==> src/rtl/bram_if_pkg.sv <==
//------------------------------------------------------------------------------
// Module  : bram_if_pkg
// Brief   : Shared BRAM row-interface widths, FSM state encoding, word select helper.
// Revision: 1.0 - initial release
//------------------------------------------------------------------------------
`default_nettype none

package bram_if_pkg;

    localparam int BRAM_ADDR_W   = 13;
    localparam int BRAM_WORD_W   = 32;
    localparam int WORDS_PER_ROW = 16;
    localparam int ROW_W         = 9;
    localparam int ROW_BITS      = BRAM_WORD_W * WORDS_PER_ROW;
    localparam int WORD_IDX_W    = 4;

    localparam logic [WORD_IDX_W-1:0] LAST_WORD = WORD_IDX_W'(WORDS_PER_ROW - 1);

    typedef enum logic [2:0] {
        ST_IDLE    = 3'd0,
        ST_LATCH   = 3'd1,
        ST_REQ     = 3'd2,
        ST_RELEASE = 3'd3,
        ST_DONE    = 3'd4
    } wr_state_e;

    // Word 0 is the most significant 32 bits of the row.
    function automatic logic [BRAM_WORD_W-1:0] row_word(
        input logic [ROW_BITS-1:0]   row_data,
        input logic [WORD_IDX_W-1:0] idx
    );
        return row_data[ROW_BITS - 1 - BRAM_WORD_W * int'(idx) -: BRAM_WORD_W];
    endfunction

endpackage

`default_nettype wire

==> src/rtl/wr_512b_to_bram.sv <==
//------------------------------------------------------------------------------
// Module  : wr_512b_to_bram
// Brief   : Writes one 512-bit row into BRAM as 16 sequential 32-bit handshaked
//           writes. Optional WR512_TIMEOUT_EN adds a per-phase ack timeout.
// Revision: 1.0 - initial release
//------------------------------------------------------------------------------
`default_nettype none

module wr_512b_to_bram
    import bram_if_pkg::*;
#(
    parameter int TIMEOUT_CYC = 255
) (
    input  logic                   i_clk,
    input  logic                   i_rstn,
    input  logic                   i_trig,
    output logic                   o_done,
    input  logic [ROW_W-1:0]       i_wr_row_num,
    input  logic [ROW_BITS-1:0]    i_wr_data_512b,
    output logic [BRAM_ADDR_W-1:0] o_wr_to_bram_addr,
    output logic [BRAM_WORD_W-1:0] o_wr_to_bram_data,
    output logic                   o_wr_to_bram_trig,
    input  logic                   i_wr_to_bram_done,
    output logic                   o_err
);

    wr_state_e             state, state_nxt;
    logic [WORD_IDX_W-1:0] word_idx, word_idx_nxt;
    logic                  bram_trig, bram_trig_nxt;
    logic                  done_reg, done_reg_nxt;
    logic [ROW_W-1:0]      row_snap;
    logic [ROW_BITS-1:0]   data_snap;
    logic                  tmo_fire;

    always_ff @(posedge i_clk or negedge i_rstn) begin
        if (!i_rstn) begin
            state     <= ST_IDLE;
            word_idx  <= '0;
            bram_trig <= 1'b0;
            done_reg  <= 1'b0;
            row_snap  <= '0;
            data_snap <= '0;
        end else begin
            state     <= state_nxt;
            word_idx  <= word_idx_nxt;
            bram_trig <= bram_trig_nxt;
            done_reg  <= done_reg_nxt;
            if (state == ST_LATCH) begin
                row_snap  <= i_wr_row_num;
                data_snap <= i_wr_data_512b;
            end
        end
    end

    // Trig is set on the transition into REQ so each word costs 4 cycles with a prompt responder.
    always_comb begin
        state_nxt     = state;
        word_idx_nxt  = word_idx;
        bram_trig_nxt = bram_trig;
        done_reg_nxt  = done_reg;
        case (state)
            ST_IDLE: begin
                done_reg_nxt  = 1'b0;
                bram_trig_nxt = 1'b0;
                if (i_trig) state_nxt = ST_LATCH;
            end
            ST_LATCH: begin
                word_idx_nxt  = '0;
                bram_trig_nxt = 1'b1;
                state_nxt     = ST_REQ;
            end
            ST_REQ: begin
                if (i_wr_to_bram_done) begin
                    bram_trig_nxt = 1'b0;
                    state_nxt     = ST_RELEASE;
                end else if (tmo_fire) begin
                    bram_trig_nxt = 1'b0;
                    state_nxt     = ST_DONE;
                end
            end
            ST_RELEASE: begin
                bram_trig_nxt = 1'b0;
                if (tmo_fire) begin
                    state_nxt = ST_DONE;
                end else if (!i_wr_to_bram_done) begin
                    if (word_idx == LAST_WORD) begin
                        state_nxt = ST_DONE;
                    end else begin
                        word_idx_nxt  = word_idx + 1'b1;
                        bram_trig_nxt = 1'b1;
                        state_nxt     = ST_REQ;
                    end
                end
            end
            ST_DONE: begin
                if (i_trig) begin
                    done_reg_nxt = 1'b1;
                end else begin
                    done_reg_nxt = 1'b0;
                    state_nxt    = ST_IDLE;
                end
            end
            default: begin
                bram_trig_nxt = 1'b0;
                done_reg_nxt  = 1'b0;
                state_nxt     = ST_IDLE;
            end
        endcase
    end

`ifdef WR512_TIMEOUT_EN
    logic [7:0] tmo_cnt;
    logic       err_reg;
    logic       waiting;

    assign waiting  = ((state == ST_REQ) && !i_wr_to_bram_done) ||
                      ((state == ST_RELEASE) && i_wr_to_bram_done);
    assign tmo_fire = waiting && (tmo_cnt == 8'(TIMEOUT_CYC - 1));

    // Counter restarts on every phase change so each REQ and RELEASE gets a full budget.
    always_ff @(posedge i_clk or negedge i_rstn) begin
        if (!i_rstn) begin
            tmo_cnt <= '0;
            err_reg <= 1'b0;
        end else begin
            if (waiting && (state_nxt == state)) tmo_cnt <= tmo_cnt + 8'd1;
            else                                 tmo_cnt <= '0;
            if (state == ST_LATCH)   err_reg <= 1'b0;
            else if (tmo_fire)       err_reg <= 1'b1;
        end
    end

    assign o_err = err_reg;
`else
    assign tmo_fire = 1'b0;
    // Evaluates to constant 0; referencing the parameter keeps both builds lint-identical.
    assign o_err    = (TIMEOUT_CYC < 0);
`endif

    assign o_wr_to_bram_addr = {row_snap, word_idx};
    assign o_wr_to_bram_data = row_word(data_snap, word_idx);
    assign o_wr_to_bram_trig = bram_trig;
    assign o_done            = done_reg & i_trig;

endmodule

`default_nettype wire

==> config.mk <==
export PLATFORM = asap7
export DESIGN_NAME = wr_512b_to_bram
export DESIGN_NICKNAME = d
export VERILOG_FILES = /design/src/rtl/bram_if_pkg.sv /design/src/rtl/wr_512b_to_bram.sv
export SDC_FILE = /design/constraint.sdc
export NUM_CORES = 1
export LEC_CHECK = 0
export ABC_CLOCK_PERIOD_IN_PS = 296
export BUFFER_PORTS_ARGS = -buffer_cell BUFx2_ASAP7_75t_R
export CAP_MARGIN = 20
export CORE_MARGIN = 3
export CORE_UTILIZATION = 49
export CORNER = TC
export DETAILED_ROUTE_END_ITERATION = 10
export GPL_ROUTABILITY_DRIVEN = 0
export GPL_TIMING_DRIVEN = 0
export PLACE_DENSITY = 0.78
export SETUP_SLACK_MARGIN = 2.0
export SYNTH_ARGS = -nofsm -noshare
export SYNTH_HDL_FRONTEND = slang
export SYNTH_SLANG_ARGS = --single-unit
==> constraint.sdc <==
# times in ps, capacitances in fF
create_clock -name i_clk -period 296 [get_ports i_clk]
set_input_delay 59.2 -clock i_clk [delete_from_list [all_inputs] [get_ports i_clk]]
set_output_delay 59.2 -clock i_clk [all_outputs]
set_load 1 [all_outputs]
==> asap7_excerpts/config.mk <==
# Excerpt of asap7/config.mk
# A value set with ?= is a default, which the design's own settings replace.
export DONT_USE_CELLS          = *x1p*_ASAP7* *xp*_ASAP7*
export DONT_USE_CELLS          += SDF* ICG*
export IO_PLACER_H             ?= M4
export IO_PLACER_V             ?= M5
export PLACE_DENSITY ?= 0.60
export MIN_ROUTING_LAYER       ?= M2
export MIN_CLK_ROUTING_LAYER   ?= M4
export MAX_ROUTING_LAYER       ?= M7
==> asap7_excerpts/tech.lef <==
# Excerpt of asap7/lef/asap7_tech_1x_201209.lef
LAYER M2
  TYPE ROUTING ;
  DIRECTION HORIZONTAL ;
  WIDTH 0.018 ;
  PITCH 0.045 0.036 ;
END M2
LAYER M3
  TYPE ROUTING ;
  DIRECTION VERTICAL ;
  PITCH 0.036 ;
  WIDTH 0.018 ;
END M3
LAYER M4
  TYPE ROUTING ;
  DIRECTION HORIZONTAL ;
  PITCH 0.048 ;
  WIDTH 0.024 ;
END M4
LAYER M5
  TYPE ROUTING ;
  DIRECTION VERTICAL ;
  PITCH 0.048 ;
  WIDTH 0.024 ;
END M5
LAYER M6
  TYPE ROUTING ;
  DIRECTION HORIZONTAL ;
  PITCH 0.064 ;
  WIDTH 0.032 ;
END M6
LAYER M7
  TYPE ROUTING ;
  DIRECTION VERTICAL ;
  PITCH 0.064 ;
  WIDTH 0.032 ;
  TYPE ROUTING ;
  DIRECTION VERTICAL ;
END M7
# Excerpt of asap7/lef/asap7sc7p5t_28_R_1x_220121a.lef
SITE asap7sc7p5t
  CLASS CORE ;
  SIZE 0.054 BY 0.270 ;
END asap7sc7p5t
==> asap7_excerpts/setRC.tcl <==
# Excerpt of asap7/setRC.tcl
# kohm/um and fF/um, for estimates until the routed wires are extracted.
set_layer_rc -layer M2 -resistance 4.62311E-02 -capacitance 1.84542E-01
set_layer_rc -layer M3 -resistance 3.63251E-02 -capacitance 1.53955E-01
set_layer_rc -layer M4 -resistance 2.03083E-02 -capacitance 1.89434E-01
set_layer_rc -layer M5 -resistance 1.93005E-02 -capacitance 1.71593E-01
set_layer_rc -layer M6 -resistance 1.18619E-02 -capacitance 1.76146E-01
set_layer_rc -layer M7 -resistance 1.25311E-02 -capacitance 1.47030E-01
set_wire_rc -signal -resistance 3.23151E-02 -capacitance 1.73323E-01
set_wire_rc -clock -resistance 5.13971E-02 -capacitance 1.44549E-01
==> asap7_excerpts/cells.lib <==
/* Parts of the Liberty data used for synthesis and timing (excerpt, values as in the source). It
   holds, for a selection of cell families, the type with the most instances after synthesis of run
   1. It also covers part of the worst setup path after layout of run 1. Some of that path's arcs
   have their delay table, with only the index points near the path's slews and loads. All files
   have the units and conditions of the first. Other cells, attributes and tables are omitted. */
/* asap7/lib/NLDM/asap7sc7p5t_AO_RVT_TT_nldm_211120.lib.gz */
library (asap7sc7p5t_AO_RVT_TT_nldm_211120) {
  delay_model : table_lookup;
  capacitive_load_unit (1,ff);
  leakage_power_unit : "1pW";
  time_unit : "1ps";
  voltage_unit : "1V";
  nom_temperature : 25;
  nom_voltage : 0.7;
  operating_conditions (PVT_0P7V_25C) {
    process : 1;
    temperature : 25;
    voltage : 0.7;
  }
  cell (AO21x1_ASAP7_75t_R) {
    area : 0.08748;
    leakage_power () {
      value : 121.333;
    }
    pin (Y) {
      direction : output;
      function : "(A1 * A2) + (B)";
      max_capacitance : 46.08;
    }
    pin (A1) {
      direction : input;
      capacitance : 0.556025;
    }
    pin (A2) {
      direction : input;
      capacitance : 0.57002;
    }
    pin (B) {
      direction : input;
      capacitance : 0.570737;
    }
  }
}
/* asap7/lib/NLDM/asap7sc7p5t_INVBUF_RVT_TT_nldm_220122.lib.gz */
library (asap7sc7p5t_INVBUF_RVT_TT_nldm_211120) {
  lu_table_template (delay_template_7x7_x1) {
    variable_1 : input_net_transition;
    variable_2 : total_output_net_capacitance;
  }
  cell (BUFx3_ASAP7_75t_R) {
    area : 0.08748;
    pin (Y) {
      direction : output;
      function : "A";
      max_capacitance : 92.16;
      timing () {
        related_pin : "A";
        timing_sense : positive_unate;
        timing_type : combinational;
        cell_fall (delay_template_7x7_x1) {
          index_1 ("5, 10, 20");
          index_2 ("1.44, 2.88, 5.76");
          values ( \
            "16.6395, 18.8667, 22.6254", \
            "18.3329, 20.5664, 24.3236", \
            "22.0225, 24.2364, 27.9728" \
          );
        }
      }
    }
    pin (A) {
      direction : input;
      capacitance : 0.62959;
    }
  }
  cell (BUFx6f_ASAP7_75t_R) {
    area : 0.1458;
    pin (Y) {
      direction : output;
      function : "A";
      max_capacitance : 184.32;
      timing () {
        related_pin : "A";
        timing_sense : positive_unate;
        timing_type : combinational;
        cell_fall (delay_template_7x7_x1) {
          index_1 ("10, 20, 40, 80");
          index_2 ("2.88, 5.76, 11.52, 23.04");
          values ( \
            "17.6858, 19.9362, 23.7036, 30.4251", \
            "21.2604, 23.4789, 27.2467, 33.9522", \
            "27.2737, 29.6023, 33.501, 40.2615", \
            "35.5785, 38.1133, 42.1747, 49.1103" \
          );
        }
      }
    }
    pin (A) {
      direction : input;
      capacitance : 1.20287;
    }
  }
}
/* asap7/lib/NLDM/asap7sc7p5t_OA_RVT_TT_nldm_211120.lib.gz */
library (asap7sc7p5t_OA_RVT_TT_nldm_211120) {
  lu_table_template (delay_template_7x7_x1) {
    variable_1 : input_net_transition;
    variable_2 : total_output_net_capacitance;
  }
  cell (OA21x2_ASAP7_75t_R) {
    area : 0.10206;
    pin (Y) {
      direction : output;
      function : "(A1 * B) + (A2 * B)";
      max_capacitance : 92.16;
      timing () {
        related_pin : "A1";
        timing_sense : positive_unate;
        timing_type : combinational;
        cell_fall (delay_template_7x7_x1) {
          index_1 ("40, 80");
          index_2 ("1.44, 2.88");
          values ( \
            "32.2388, 35.7356", \
            "39.1001, 42.8197" \
          );
        }
      }
    }
    pin (A1) {
      direction : input;
      capacitance : 0.554684;
    }
    pin (A2) {
      direction : input;
      capacitance : 0.584891;
    }
    pin (B) {
      direction : input;
      capacitance : 0.572654;
    }
  }
}
/* asap7/lib/NLDM/asap7sc7p5t_SEQ_RVT_TT_nldm_220123.lib */
library (asap7sc7p5t_SEQ_RVT_TT_nldm_220123) {
  lu_table_template (delay_template_7x7) {
    variable_1 : input_net_transition;
    variable_2 : total_output_net_capacitance;
  }
  cell (DFFASRHQNx1_ASAP7_75t_R) {
    area : 0.37908;
    leakage_power () {
      value : 288.555;
    }
    pin (QN) {
      direction : output;
      function : "IQN";
      max_capacitance : 46.08;
      timing () {
        related_pin : "CLK";
        timing_sense : non_unate;
        timing_type : rising_edge;
        cell_fall (delay_template_7x7) {
          index_1 ("10, 20");
          index_2 ("1.44, 2.88, 5.76, 11.52");
          values ( \
            "59.8579, 68.9454, 82.3745, 103.994", \
            "63.2169, 72.3062, 85.7377, 107.359" \
          );
        }
      }
    }
    pin (CLK) {
      direction : input;
      capacitance : 0.462899;
    }
    pin (D) {
      direction : input;
      capacitance : 0.561679;
    }
    pin (RESETN) {
      direction : input;
      capacitance : 0.73979;
    }
    pin (SETN) {
      direction : input;
      capacitance : 1.07945;
    }
    ff (IQN,IQNN) {
      clear : "!SETN";
      clocked_on : "CLK";
      next_state : "!D";
      preset : "!RESETN";
    }
  }
}
/* asap7/lib/NLDM/asap7sc7p5t_SIMPLE_RVT_TT_nldm_211120.lib.gz */
library (asap7sc7p5t_SIMPLE_RVT_TT_nldm_211120) {
  lu_table_template (delay_template_7x7_x1) {
    variable_1 : input_net_transition;
    variable_2 : total_output_net_capacitance;
  }
  cell (AND2x4_ASAP7_75t_R) {
    area : 0.1458;
    pin (Y) {
      direction : output;
      function : "(A * B)";
      max_capacitance : 184.32;
      timing () {
        related_pin : "A";
        timing_sense : positive_unate;
        timing_type : combinational;
        cell_fall (delay_template_7x7_x1) {
          index_1 ("10, 20, 40");
          index_2 ("2.88, 5.76, 11.52");
          values ( \
            "21.0385, 24.1266, 29.4089", \
            "24.7494, 27.8549, 33.1097", \
            "31.4456, 34.5488, 39.899" \
          );
        }
      }
    }
    pin (A) {
      direction : input;
      capacitance : 1.02282;
    }
    pin (B) {
      direction : input;
      capacitance : 0.986417;
    }
  }
  cell (NOR2x1_ASAP7_75t_R) {
    area : 0.08748;
    leakage_power () {
      value : 82.0628;
    }
    pin (Y) {
      direction : output;
      function : "(!A * !B)";
      max_capacitance : 46.08;
    }
    pin (A) {
      direction : input;
      capacitance : 1.00136;
    }
    pin (B) {
      direction : input;
      capacitance : 1.01718;
    }
  }
  cell (OR4x1_ASAP7_75t_R) {
    area : 0.10206;
    pin (Y) {
      direction : output;
      function : "(A) + (B) + (C) + (D)";
      max_capacitance : 46.08;
      timing () {
        related_pin : "C";
        timing_sense : positive_unate;
        timing_type : combinational;
        cell_fall (delay_template_7x7_x1) {
          index_1 ("5, 10, 20");
          index_2 ("5.76, 11.52, 23.04");
          values ( \
            "57.6871, 77.3839, 115.103", \
            "58.7343, 78.4318, 116.153", \
            "60.7637, 80.4681, 118.192" \
          );
        }
      }
    }
    pin (A) {
      direction : input;
      capacitance : 0.596175;
    }
    pin (B) {
      direction : input;
      capacitance : 0.551855;
    }
    pin (C) {
      direction : input;
      capacitance : 0.547777;
    }
    pin (D) {
      direction : input;
      capacitance : 0.567232;
    }
  }
}
======== Cells and area after synthesis of run 1, for the excerpt's cell types ========
cells by type
  library cell                   number  area of all instances (um^2)
  DFFASRHQNx1                    530     200.912
  NOR2x1                         522     45.665
  AO21x1                         517     45.227
  BUFx6f                         106     15.455
  BUFx3                          28      2.449
  AND2x4                         22      3.208
  OR4x1                          16      1.633
  OA21x2                         15      1.531
  types not in the excerpt (27)  963     84.754
  total                          2719    400.833

======== Cell delays on the worst setup path of the routed design of run 1 ========
Loads are pin plus wire capacitance. Wire resistance can move a delay away from a plain table lookup.
launch
  path kind ............................... flip-flop to output port
  clock arrival at the launching flip-flop .. 103.0 ps
arc by arc
  library cell  arc      transitions  input wire delay (ps)  input slew (ps)  load capacitance (fF)  arc delay (ps)  arrival at the output (ps)
  DFFASRHQNx1   CLK->QN  rise->fall   0.0                    17.0             5.18                   81.8            184.8
  BUFx6f        A->Y     fall->fall   0.5                    55.1             13.46                  37.2            222.4
  AND2x4        A->Y     fall->fall   1.9                    23.2             6.53                   28.6            252.8
  BUFx6f        A->Y     fall->fall   2.4                    18.8             2.97                   20.8            276.0
  OA211x2       B->Y     fall->fall   0.4                    8.3              1.34                   35.9            312.3
  OR4x1         C->Y     fall->fall   0.3                    15.0             6.03                   59.9            372.4
  OA21x2        A1->Y    fall->fall   1.9                    52.1             0.65                   32.4            406.7
  BUFx3         A->Y     fall->fall   0.0                    9.5              1.95                   18.8            425.5
at the end point
  data arrival time ....................... 425.9 ps
  required time ........................... 236.8 ps
  path slack .............................. -189.1 ps

==> impl_metrics.py, run 1 <==
metrics = {
    "status": {
        "status": "finished, violations left",
        "violations": "negative setup slack",
    },
    "timing": {
        "setup_viol": 98,
        "hold_violations": 0,
        "tns_ps": -6367,
        "rsz0062_at_grt": "true",
        "slew_headroom_pct": 5.66,
        "fin_crit_ps": 485,
        "clock_skew_ps": 10.5,
        "post-route-period-util_pct": 164,
        "clock.fmax_mhz": 2060,
        "maxSlewViolCount": 0,
        "holdWs_ps": 2.59,
        "fin_ws_ps": -189,
        "worst_pin_slew_ps": 302,
    },
    "pwr": {
        "p_sw_mw": 5.10,
        "p_sw_share_pct": 38.6,
        "leakagePower_nw": 442,
        "power_frac_comb_pct": 55.0,
        "irDropWorstVdd_mv": 9.18,
        "clock_power_share_pct": 12.6,
        "seqPwrFrac_pct": 32.3,
        "power_density_nw_per_um2": 22800,
        "internal_power_mw": 8.12,
    },
    "yosys": {
        "ys_seq_elements": 530,
        "yosysSeqAreaShare_pct": 50.1,
        "yosysWarnings": 1,
        "syn_inst": 2719,
        "synth_cell_types": 35,
        "synth-async-reset-ratio_pct": 100,
        "avgSynthCellArea_um2": 0.147,
        "synthFlopType": "DFFASRHQNx1",
        "synthesis.area_um2": 401,
    },
    "clock_network": {
        "clockRootBuffer": "BUFx8",
        "cts_buffers": 30,
        "cts_sinks": 530,
        "htreeDepth": 1,
        "cts_buffer_depth": 3,
        "path_clk_slew_ps": 19,
        "clkLatencyLatePin_ps": 105,
        "tritoncts": "built",
    },
    "floorplan": {
        "die_area_um2": 1200,
        "rows": 105,
        "die-width_um": 34.6,
        "ios": 573,
        "die_y_um": 34.6,
        "core_area_um2": 810,
        "start_util_pct": 49.5,
    },
    "worst_setup_path": {
        "worstReg2RegEnd": "data_snap[333]",
        "cp_data_arrival_time_ps": 426,
        "reg2reg_depth": 9,
        "r2r_slack_ps": 14,
        "crit_fanout": 7,
        "r2r_start": "state[0]",
        "crit_path_end_kind": "primary output",
        "cp-start-kind": "flip-flop",
        "crit_type": "flip-flop to primary output",
        "critPathRequiredTime_ps": 237,
    },
    "route": {
        "viasPerCell": 7.28,
        "drtIter0Drc": 1078,
        "drt_pass1_iterations": 5,
        "ant_nets": 0,
        "vias": 38500,
        "drc": 0,
        "wl_per_cell_um": 3.11,
        "wl_mm": 16.4,
    },
    "hold_path": {
        "worstHoldStart": "i_wr_data_512b[371]",
        "min_path_cells": 4,
        "hp-class": "input port to flip-flop",
        "whs_endpoint": "data_snap[371]",
    },
    "flow_run": {
        "maxCapViolations": 0,
    },
    "global_route": {
        "grt_max_degree": 97,
        "top_usage_layer": "M2",
        "m3_usage_pct": 27.4,
        "grt_pass1_wl_mm": 21.5,
        "gr-usage-all-layers_pct": 15.2,
        "grt_overflow": 0,
        "grt_pass1_vias": 32300,
        "m4_usage_pct": 9.15,
        "gr-usage-m2_pct": 30.5,
    },
    "final_layout": {
        "largest_reg_flops": 512,
        "largestRegisters": "data_snap x512, row_snap x9, word_idx x4",
        "nNetsFinal": 5525,
        "regMostFlops": "data_snap",
        "area_growth_pct": 44.9,
        "drive_gt1_share_pct": 46.9,
        "design_area_um2": 581,
        "final_cell_mix": "BUFx2 (1677), DFFASRHQNx1 (530), TIEHIx1 (530)",
        "n_antenna_cell": 0,
        "final_common_cell": "BUFx2",
    },
    "placement": {
        "hpwlAfterDp_mm": 12.1,
        "place_area_um2": 478,
        "io_buffer_count": 571,
    },
}
## worst max-delay path: stages, from the launching register on
cell and delay (ps):
DFFASRHQNx1 82, BUFx6f 37, AND2x4 29, BUFx6f 21, OA211x2 36, OR4x1 60, OA21x2 32, BUFx3 19
## Yosys cell counts (all sizes together), types with 2 or more instances
master	number	area [µm²]
AND3	5	0.452
OA211	256	29.9
OR2	3	0.262
OR5	15	1.75
AO22	2	0.262
NOR2	524	46.0
AND4	2	0.204
INV	278	12.3
OA33	36	5.25
BUF	211	26.6
AO21	527	46.2
OR3	2	0.175
OA21	15	1.53
OR4	16	1.63
NAND2	261	22.8
DFFASRHQN	530	201
AND2	29	3.82
## per-layer routing
metal | vias up | wire length, µm
M3 | 4483 | 7100
M6 | 0 | 19
M2 | 20300 | 4480
M5 | 18 | 1610
M7 | - | 0
M4 | 719 | 3210
M1 | 13000 | -
## metrics by stage
| step | power, mW | worst slack [ps] | cells | utilization (%) |
|---|---|---|---|---|
| floorplan | 9.03 | -11.7 | 3248 | - |
| global placement | 10.5 | -824 | 4082 | 58.6 |
| detailed placement | 10.5 | -86.8 | 4088 | 59.0 |
| CTS | 12.9 | -183 | 4991 | 68.9 |
| global route | 13.5 | -194 | 5286 | 71.7 |
| finish | 13.2 | -189 | 5286 | 71.7 |
## power groups by stage
| stage | Combinational (mW) | Clock [mW] | Sequential [mW] |
|---|---|---|---|
| floorplan | 4.88 | 0 | 4.15 |
| global placement | 6.22 | 0 | 4.30 |
| detailed placement | 6.29 | 0 | 4.26 |
| CTS | 6.97 | 1.65 | 4.23 |
| global route | 7.45 | 1.72 | 4.30 |
| finish | 7.28 | 1.67 | 4.27 |
## worst max-delay path by stage
stage	startpoint	end	slack, ps	cells past startpoint
2_1_floorplan	word_idx[2]	o_wr_to_bram_data[11]	-12	6
3_3_place_gp	i_rstn	data_snap[13]	-824	1
3_5_place_dp	word_idx[2]	o_wr_to_bram_data[13]	-87	7
4_1_cts	word_idx[2]	o_wr_to_bram_data[11]	-183	7
5_1_grt	word_idx[2]	o_wr_to_bram_data[19]	-194	7
6_report	word_idx[2]	o_wr_to_bram_data[10]	-189	7
## layout make-up
class	count	area, µm²
Fill cell	3812	229
Tap cell	263	7.67
Multi-Input combinational cell	1698	162
Inverter	278	12.5
Timing Repair Buffer	1723	132
Clock inverter	9	1.28
Buffer	208	28.7
Sequential cell	530	201
Tie cell	531	23.2
Clock buffer	46	12.1
## cell families after synthesis
group	Yosys count	share of synthesized area (%)
xor+xnor	1	0.0400
compound gates	840	20.9
other cells	2	0.0218
simple gates	857	19.2
flops	530	50.1
buf+inv	489	9.72
## repair_timing
| item | in CTS | in global routing |
|---|---|---|
| gates cloned | 6 | 3 |
| endpoints found under the setup margin | 36 | 178 |
| endpoints found under the hold margin | 612 | 145 |
| hold buffers | 833 | 282 |
| setup buffers | 12 | 12 |
| resized for setup | 146 | 18 |
| pin swaps | 85 | 54 |
Note: power is estimated with default switching activity, not from simulation.
==> run 2: changes to the inputs <==
--- a/config.mk
+++ b/config.mk
@@ -16,6 +16,7 @@
 export GPL_TIMING_DRIVEN = 0
 export PLACE_DENSITY = 0.78
 export SETUP_SLACK_MARGIN = 2.0
+export SKIP_LAST_GASP = 1
 export SYNTH_ARGS = -nofsm -noshare
 export SYNTH_HDL_FRONTEND = slang
 export SYNTH_SLANG_ARGS = --single-unit
==> impl_metrics.py, run 2 (same netlist as run 1, synthesis figures left out) <==
metrics = {
    "status": {
        "status": "finished, violations left",
        "violations": "negative hold slack, negative setup slack",
    },
    "timing": {
        "fin_crit_ps": 483,
        "hold_violations": 3,
        "fin_ws_ps": -187,
        "clock_skew_ps": 10.6,
        "worst_pin_slew_ps": 304,
        "holdWs_ps": -2.28,
        "clock.fmax_mhz": 2070,
        "maxSlewViolCount": 0,
        "post-route-period-util_pct": 163,
        "slew_headroom_pct": 5.05,
        "rsz0062_at_grt": "true",
        "setup_viol": 72,
    },
    "pwr": {
        "irDropWorstVdd_mv": 9.20,
        "power_density_nw_per_um2": 22700,
        "leakagePower_nw": 442,
        "p_total_mw": 13.2,
    },
    "route": {
        "wl_mm": 16.4,
        "ant_nets": 0,
        "viasPerCell": 7.29,
        "drc": 0,
        "drt-m2-wl_mm": 4.47,
        "drtIter0Drc": 1032,
        "vias": 38600,
        "drt_pass1_iterations": 6,
        "wl_m3_mm": 7.09,
        "wl_per_cell_um": 3.10,
        "wl_m4_mm": 3.24,
    },
    "worst_setup_path": {
        "r2r_start": "state[0]",
        "r2r_slack_ps": 9,
        "worstReg2RegEnd": "data_snap[6]",
        "reg2reg_depth": 10,
        "critPathRequiredTime_ps": 237,
        "crit_type": "flip-flop to primary output",
        "crit_path_end_kind": "primary output",
        "cp-start-kind": "flip-flop",
        "cp_data_arrival_time_ps": 424,
        "crit_fanout": 7,
    },
    "final_layout": {
        "largestRegisters": "data_snap x512, row_snap x9, word_idx x4",
        "n_antenna_cell": 0,
        "drive_gt1_share_pct": 47.1,
        "final_common_cell": "BUFx2",
        "area_growth_pct": 44.9,
        "nNetsFinal": 5532,
        "regMostFlops": "data_snap",
        "final_cell_mix": "BUFx2 (1686), DFFASRHQNx1 (530), TIEHIx1 (530)",
        "largest_reg_flops": 512,
    },
    "clock_network": {
        "clockRootBuffer": "BUFx8",
        "clkLatencyLatePin_ps": 104,
        "path_clk_slew_ps": 26,
        "cts_sinks": 530,
        "htreeDepth": 1,
        "cts_buffer_depth": 3,
        "tritoncts": "built",
        "cts_buffers": 30,
    },
    "global_route": {
        "grt_overflow": 0,
        "grt_pass1_vias": 32200,
        "grt_max_degree": 97,
        "grt_pass1_wl_mm": 21.5,
        "gr-usage-all-layers_pct": 15.2,
    },
    "floorplan": {
        "start_util_pct": 49.5,
        "die_y_um": 34.6,
        "ios": 573,
        "rows": 105,
        "core_area_um2": 810,
        "die-width_um": 34.6,
        "die_area_um2": 1200,
    },
    "hold_path": {
        "hp-class": "input port to flip-flop",
        "whs_endpoint": "data_snap[371]",
        "worstHoldStart": "i_wr_data_512b[371]",
        "min_path_cells": 4,
    },
    "flow_run": {
        "maxCapViolations": 0,
    },
    "placement": {
        "place_ws_ps": -86.8,
        "io_buffer_count": 571,
        "hpwlAfterDp_mm": 12.1,
    },
}
-- run 2: cell types whose count changed in the layout (fill, tap and decap cells not counted), sizes merged --
cell | previous run | this run
BUF | 1977 | 1984
-- run 2: what timing repair did --
| action | 4_1_cts | 5_1_grt |
|---|---|---|
| endpoints found under the setup margin | 36 | 177 |
| resized for setup | 123 | 26 |
| endpoints found under the hold margin | 612 | 151 |
| setup buffers | 12 | 13 |
| hold buffers | 833 | 287 |
| cloned | 6 | 3 |
| pin swaps | 81 | 76 |
-- run 2: worst max-delay path by stage --
stage	depth (start not counted)	end	start
after floorplan	6	o_wr_to_bram_data[11]	word_idx[2]
after global placement	1	data_snap[13]	i_rstn
after detailed placement	7	o_wr_to_bram_data[13]	word_idx[2]
after CTS	7	o_wr_to_bram_data[11]	word_idx[2]
after global routing	7	o_wr_to_bram_data[19]	word_idx[2]
final	7	o_wr_to_bram_data[19]	word_idx[2]
-- run 2: power breakdown --
part	leakage [nW]	internal (mW)	switching [mW]
clock	19.9	0.875	0.795
sequential	88.5	3.41	0.865
combinational	333	3.82	3.44
total	442	8.11	5.10
-- run 2: area by class of cell --
| type | count | area [µm²] |
|---|---|---|
| fillers | 3807 | 229 |
| tie cells | 531 | 23.2 |
| inverters | 278 | 12.5 |
| multi-input cells | 1698 | 162 |
| flip-flops and latches | 530 | 201 |
| repair buffers | 1730 | 133 |
| plain buffers | 208 | 28.6 |
| clock inverters | 9 | 1.28 |
| clock buffers | 46 | 12.1 |
| well taps | 263 | 7.67 |
-- run 2: critical path: stages (launching register included) --
cell and delay, ps:
DFFASRHQNx1 82, BUFx6f 38, AND2x4 27, BUFx6f 19, OA211x2 41, OR4x1 57, OA21x2 32, BUFx3 19
-- run 2: per-layer routing --
metal	global-route usage, %	vias to the layer above
M3	27.1	4650
M2	30.7	20100
M5	8.84	28
M4	8.99	751
M6	0	4
M7	0	-
M1	-	13000
-- run 2: metrics by stage --
stage               utilization (%)  area [µm²]  instances  setup TNS (ps)
finish                         71.7         581       5293           -5926
CTS                            68.8         557       4991           -5622
global placement               58.6         475       4082         -391121
global route                   71.7         581       5293           -7767
detailed placement             59.0         478       4088           -2984
floorplan                         -         426       3248            -143
==> run 3: changes to the inputs <==
--- a/config.mk
+++ b/config.mk
@@ -5,7 +5,6 @@
 export SDC_FILE = /design/constraint.sdc
 export NUM_CORES = 1
 export LEC_CHECK = 0
-export ABC_CLOCK_PERIOD_IN_PS = 296
 export BUFFER_PORTS_ARGS = -buffer_cell BUFx2_ASAP7_75t_R
 export CAP_MARGIN = 20
 export CORE_MARGIN = 3
@@ -14,9 +13,8 @@
 export DETAILED_ROUTE_END_ITERATION = 10
 export GPL_ROUTABILITY_DRIVEN = 0
 export GPL_TIMING_DRIVEN = 0
-export PLACE_DENSITY = 0.78
+export PLACE_DENSITY = 0.76
 export SETUP_SLACK_MARGIN = 2.0
-export SKIP_LAST_GASP = 1
 export SYNTH_ARGS = -nofsm -noshare
 export SYNTH_HDL_FRONTEND = slang
 export SYNTH_SLANG_ARGS = --single-unit
==> impl_metrics.py, run 3 (same netlist as run 1, synthesis figures left out) <==
metrics = {
    "timing": {
        "maxSlewViolCount": 0,
        "slew_headroom_pct": 26.2,
        "fin_crit_ps": 474,
        "clock.fmax_mhz": 2110,
        "fin_ws_ps": -178,
        "rsz0062_at_grt": "true",
        "hold_violations": 0,
        "holdWs_ps": 3.41,
        "setup_viol": 36,
        "post-route-period-util_pct": 160,
        "clock_skew_ps": 10.6,
        "worst_pin_slew_ps": 236,
    },
    "clock_network": {
        "clkLatencyLatePin_ps": 105,
        "tritoncts": "built",
        "clockRootBuffer": "BUFx8",
        "cts_sinks": 530,
        "cts_buffer_depth": 3,
        "cts_buffers": 30,
        "htreeDepth": 1,
        "path_clk_slew_ps": 20,
    },
    "worst_setup_path": {
        "crit_path_end_kind": "primary output",
        "critPathRequiredTime_ps": 237,
        "startpoint": "word_idx[1]",
        "crit_family": "buffers and inverters",
        "path_buf_inv": 4,
        "crit_fanout": 10,
        "r2r_start": "state[0]",
        "cp_data_arrival_time_ps": 414,
        "cp_common_cell": "BUFx12f",
        "critPathMaxStageDelay_ps": 60,
        "r2r_slack_ps": 5,
        "path_cells": "BUFx12, BUFx12f, BUFx12f, NAND2x1, OA211x2, OR4x1, OA21x2, BUFx3",
        "crit_type": "flip-flop to primary output",
        "worst_path_max_delay_cell": "DFFASRHQNx1",
        "cp-start-kind": "flip-flop",
    },
    "global_route": {
        "grt_pass1_wl_mm": 21.4,
        "grt_pass1_vias": 32000,
        "grt_max_degree": 97,
        "grt_overflow": 0,
        "gr-usage-all-layers_pct": 15.1,
    },
    "final_layout": {
        "largestRegisters": "data_snap x512, row_snap x9, word_idx x4",
        "nNetsFinal": 5492,
        "fillers": 3882,
        "largest_reg_flops": 512,
        "final_cell_mix": "BUFx2 (1670), DFFASRHQNx1 (530), TIEHIx1 (530)",
        "final_common_cell": "BUFx2",
        "instances_no_fill": 5252,
        "multi_input_area_um2": 161,
        "drive_gt1_share_pct": 46.3,
        "n_antenna_cell": 0,
        "regMostFlops": "data_snap",
        "design_area_um2": 575,
        "seqCellArea_um2": 201,
        "area_growth_pct": 43.3,
    },
    "status": {
        "status": "finished, violations left",
        "violations": "negative setup slack",
    },
    "placement": {
        "placedCellCount": 4088,
        "hpwlAfterDp_mm": 12.0,
        "io_buffer_count": 571,
        "place_ws_ps": -88.2,
        "place_area_um2": 478,
    },
    "floorplan": {
        "rows": 105,
        "die-width_um": 34.6,
        "die_y_um": 34.6,
        "start_util_pct": 49.5,
        "core_area_um2": 810,
        "ios": 573,
        "die_area_um2": 1200,
    },
    "route": {
        "viasPerCell": 7.28,
        "drc": 0,
        "wl_mm": 16.3,
        "drtIter0Drc": 1100,
        "wl_m3_mm": 7.09,
        "wl_m4_mm": 3.20,
        "ant_nets": 0,
        "wl_per_cell_um": 3.09,
        "drt_pass1_iterations": 4,
        "drt-m2-wl_mm": 4.45,
        "vias": 38200,
    },
    "hold_path": {
        "worstHoldStart": "i_wr_row_num[1]",
        "hp-class": "input port to flip-flop",
    },
    "pwr": {
        "power_density_nw_per_um2": 22400,
        "leakagePower_nw": 431,
        "irDropWorstVdd_mv": 9.43,
    },
    "flow_run": {
        "maxCapViolations": 0,
    },
}
## run 3: path summary, 6_finish.rpt
| kind | depth (start not counted) | endpoint |
|---|---|---|
| worst max-delay path | 8 | o_wr_to_bram_data[27] |
| worst min-delay path | 4 | row_snap[1] |
| worst max register to register | 8 | data_snap[7] |
| worst min register to register | 2 | o_wr_to_bram_trig |
| max in group asynchronous | 6 | data_snap[54] |
| min in group asynchronous | 4 | data_snap[269] |
## run 3: power breakdown
group	total [mW]	switching, mW	internal (mW)
Clock	1.62	0.823	0.794
Combinational	7.02	3.37	3.65
Sequential	4.26	0.855	3.41
## run 3: final cells by class
cell class	count	share of cell area, %
inverters	278	2.17
clock buffers	37	1.85
repair buffers	1687	22.1
tie cells	531	4.04
clock inverters	17	0.439
plain buffers	211	5.10
well taps	263	1.33
multi-input cells	1698	28.0
flip-flops and latches	530	35.0
## run 3: worst reg2reg max path, stage by stage (launching register included)
cell and delay (ps):
DFFASRHQNx1 62, BUFx6f 26, INVx3 10, AND3x2 32
BUFx12f 25, BUFx6f 31, BUFx2 38, AO21x1 32
BUFx2 19
## run 3: through the flow
step	setup TNS, ps	utilization (%)	power [mW]
3_5_place_dp	-2147	59.0	10.6
5_1_grt	-6019	70.9	13.1
3_3_place_gp	-390031	58.6	10.5
2_1_floorplan	-143	-	9.03
4_1_cts	-5758	68.4	12.5
6_report	-5597	70.9	12.9
## run 3: repair_timing
| action | CTS | global route |
|---|---|---|
| pin swaps | 4 | 15 |
| setup buffers | 12 | 0 |
| cloned | 1 | 0 |
| endpoints found under the hold margin | 572 | 141 |
| endpoints found under the setup margin | 36 | 36 |
| hold buffers | 832 | 265 |
| resized for setup | 52 | 41 |
## run 3: routing by layer
layer	GRT usage, %	vias to the layer above	part of all wire, %
M7	0	-	0
M6	0	8	0.043
M5	8.94	18	9.2
M4	8.91	697	20
M3	27.0	4254	44
M2	30.5	20300	27
M1	-	12900	-
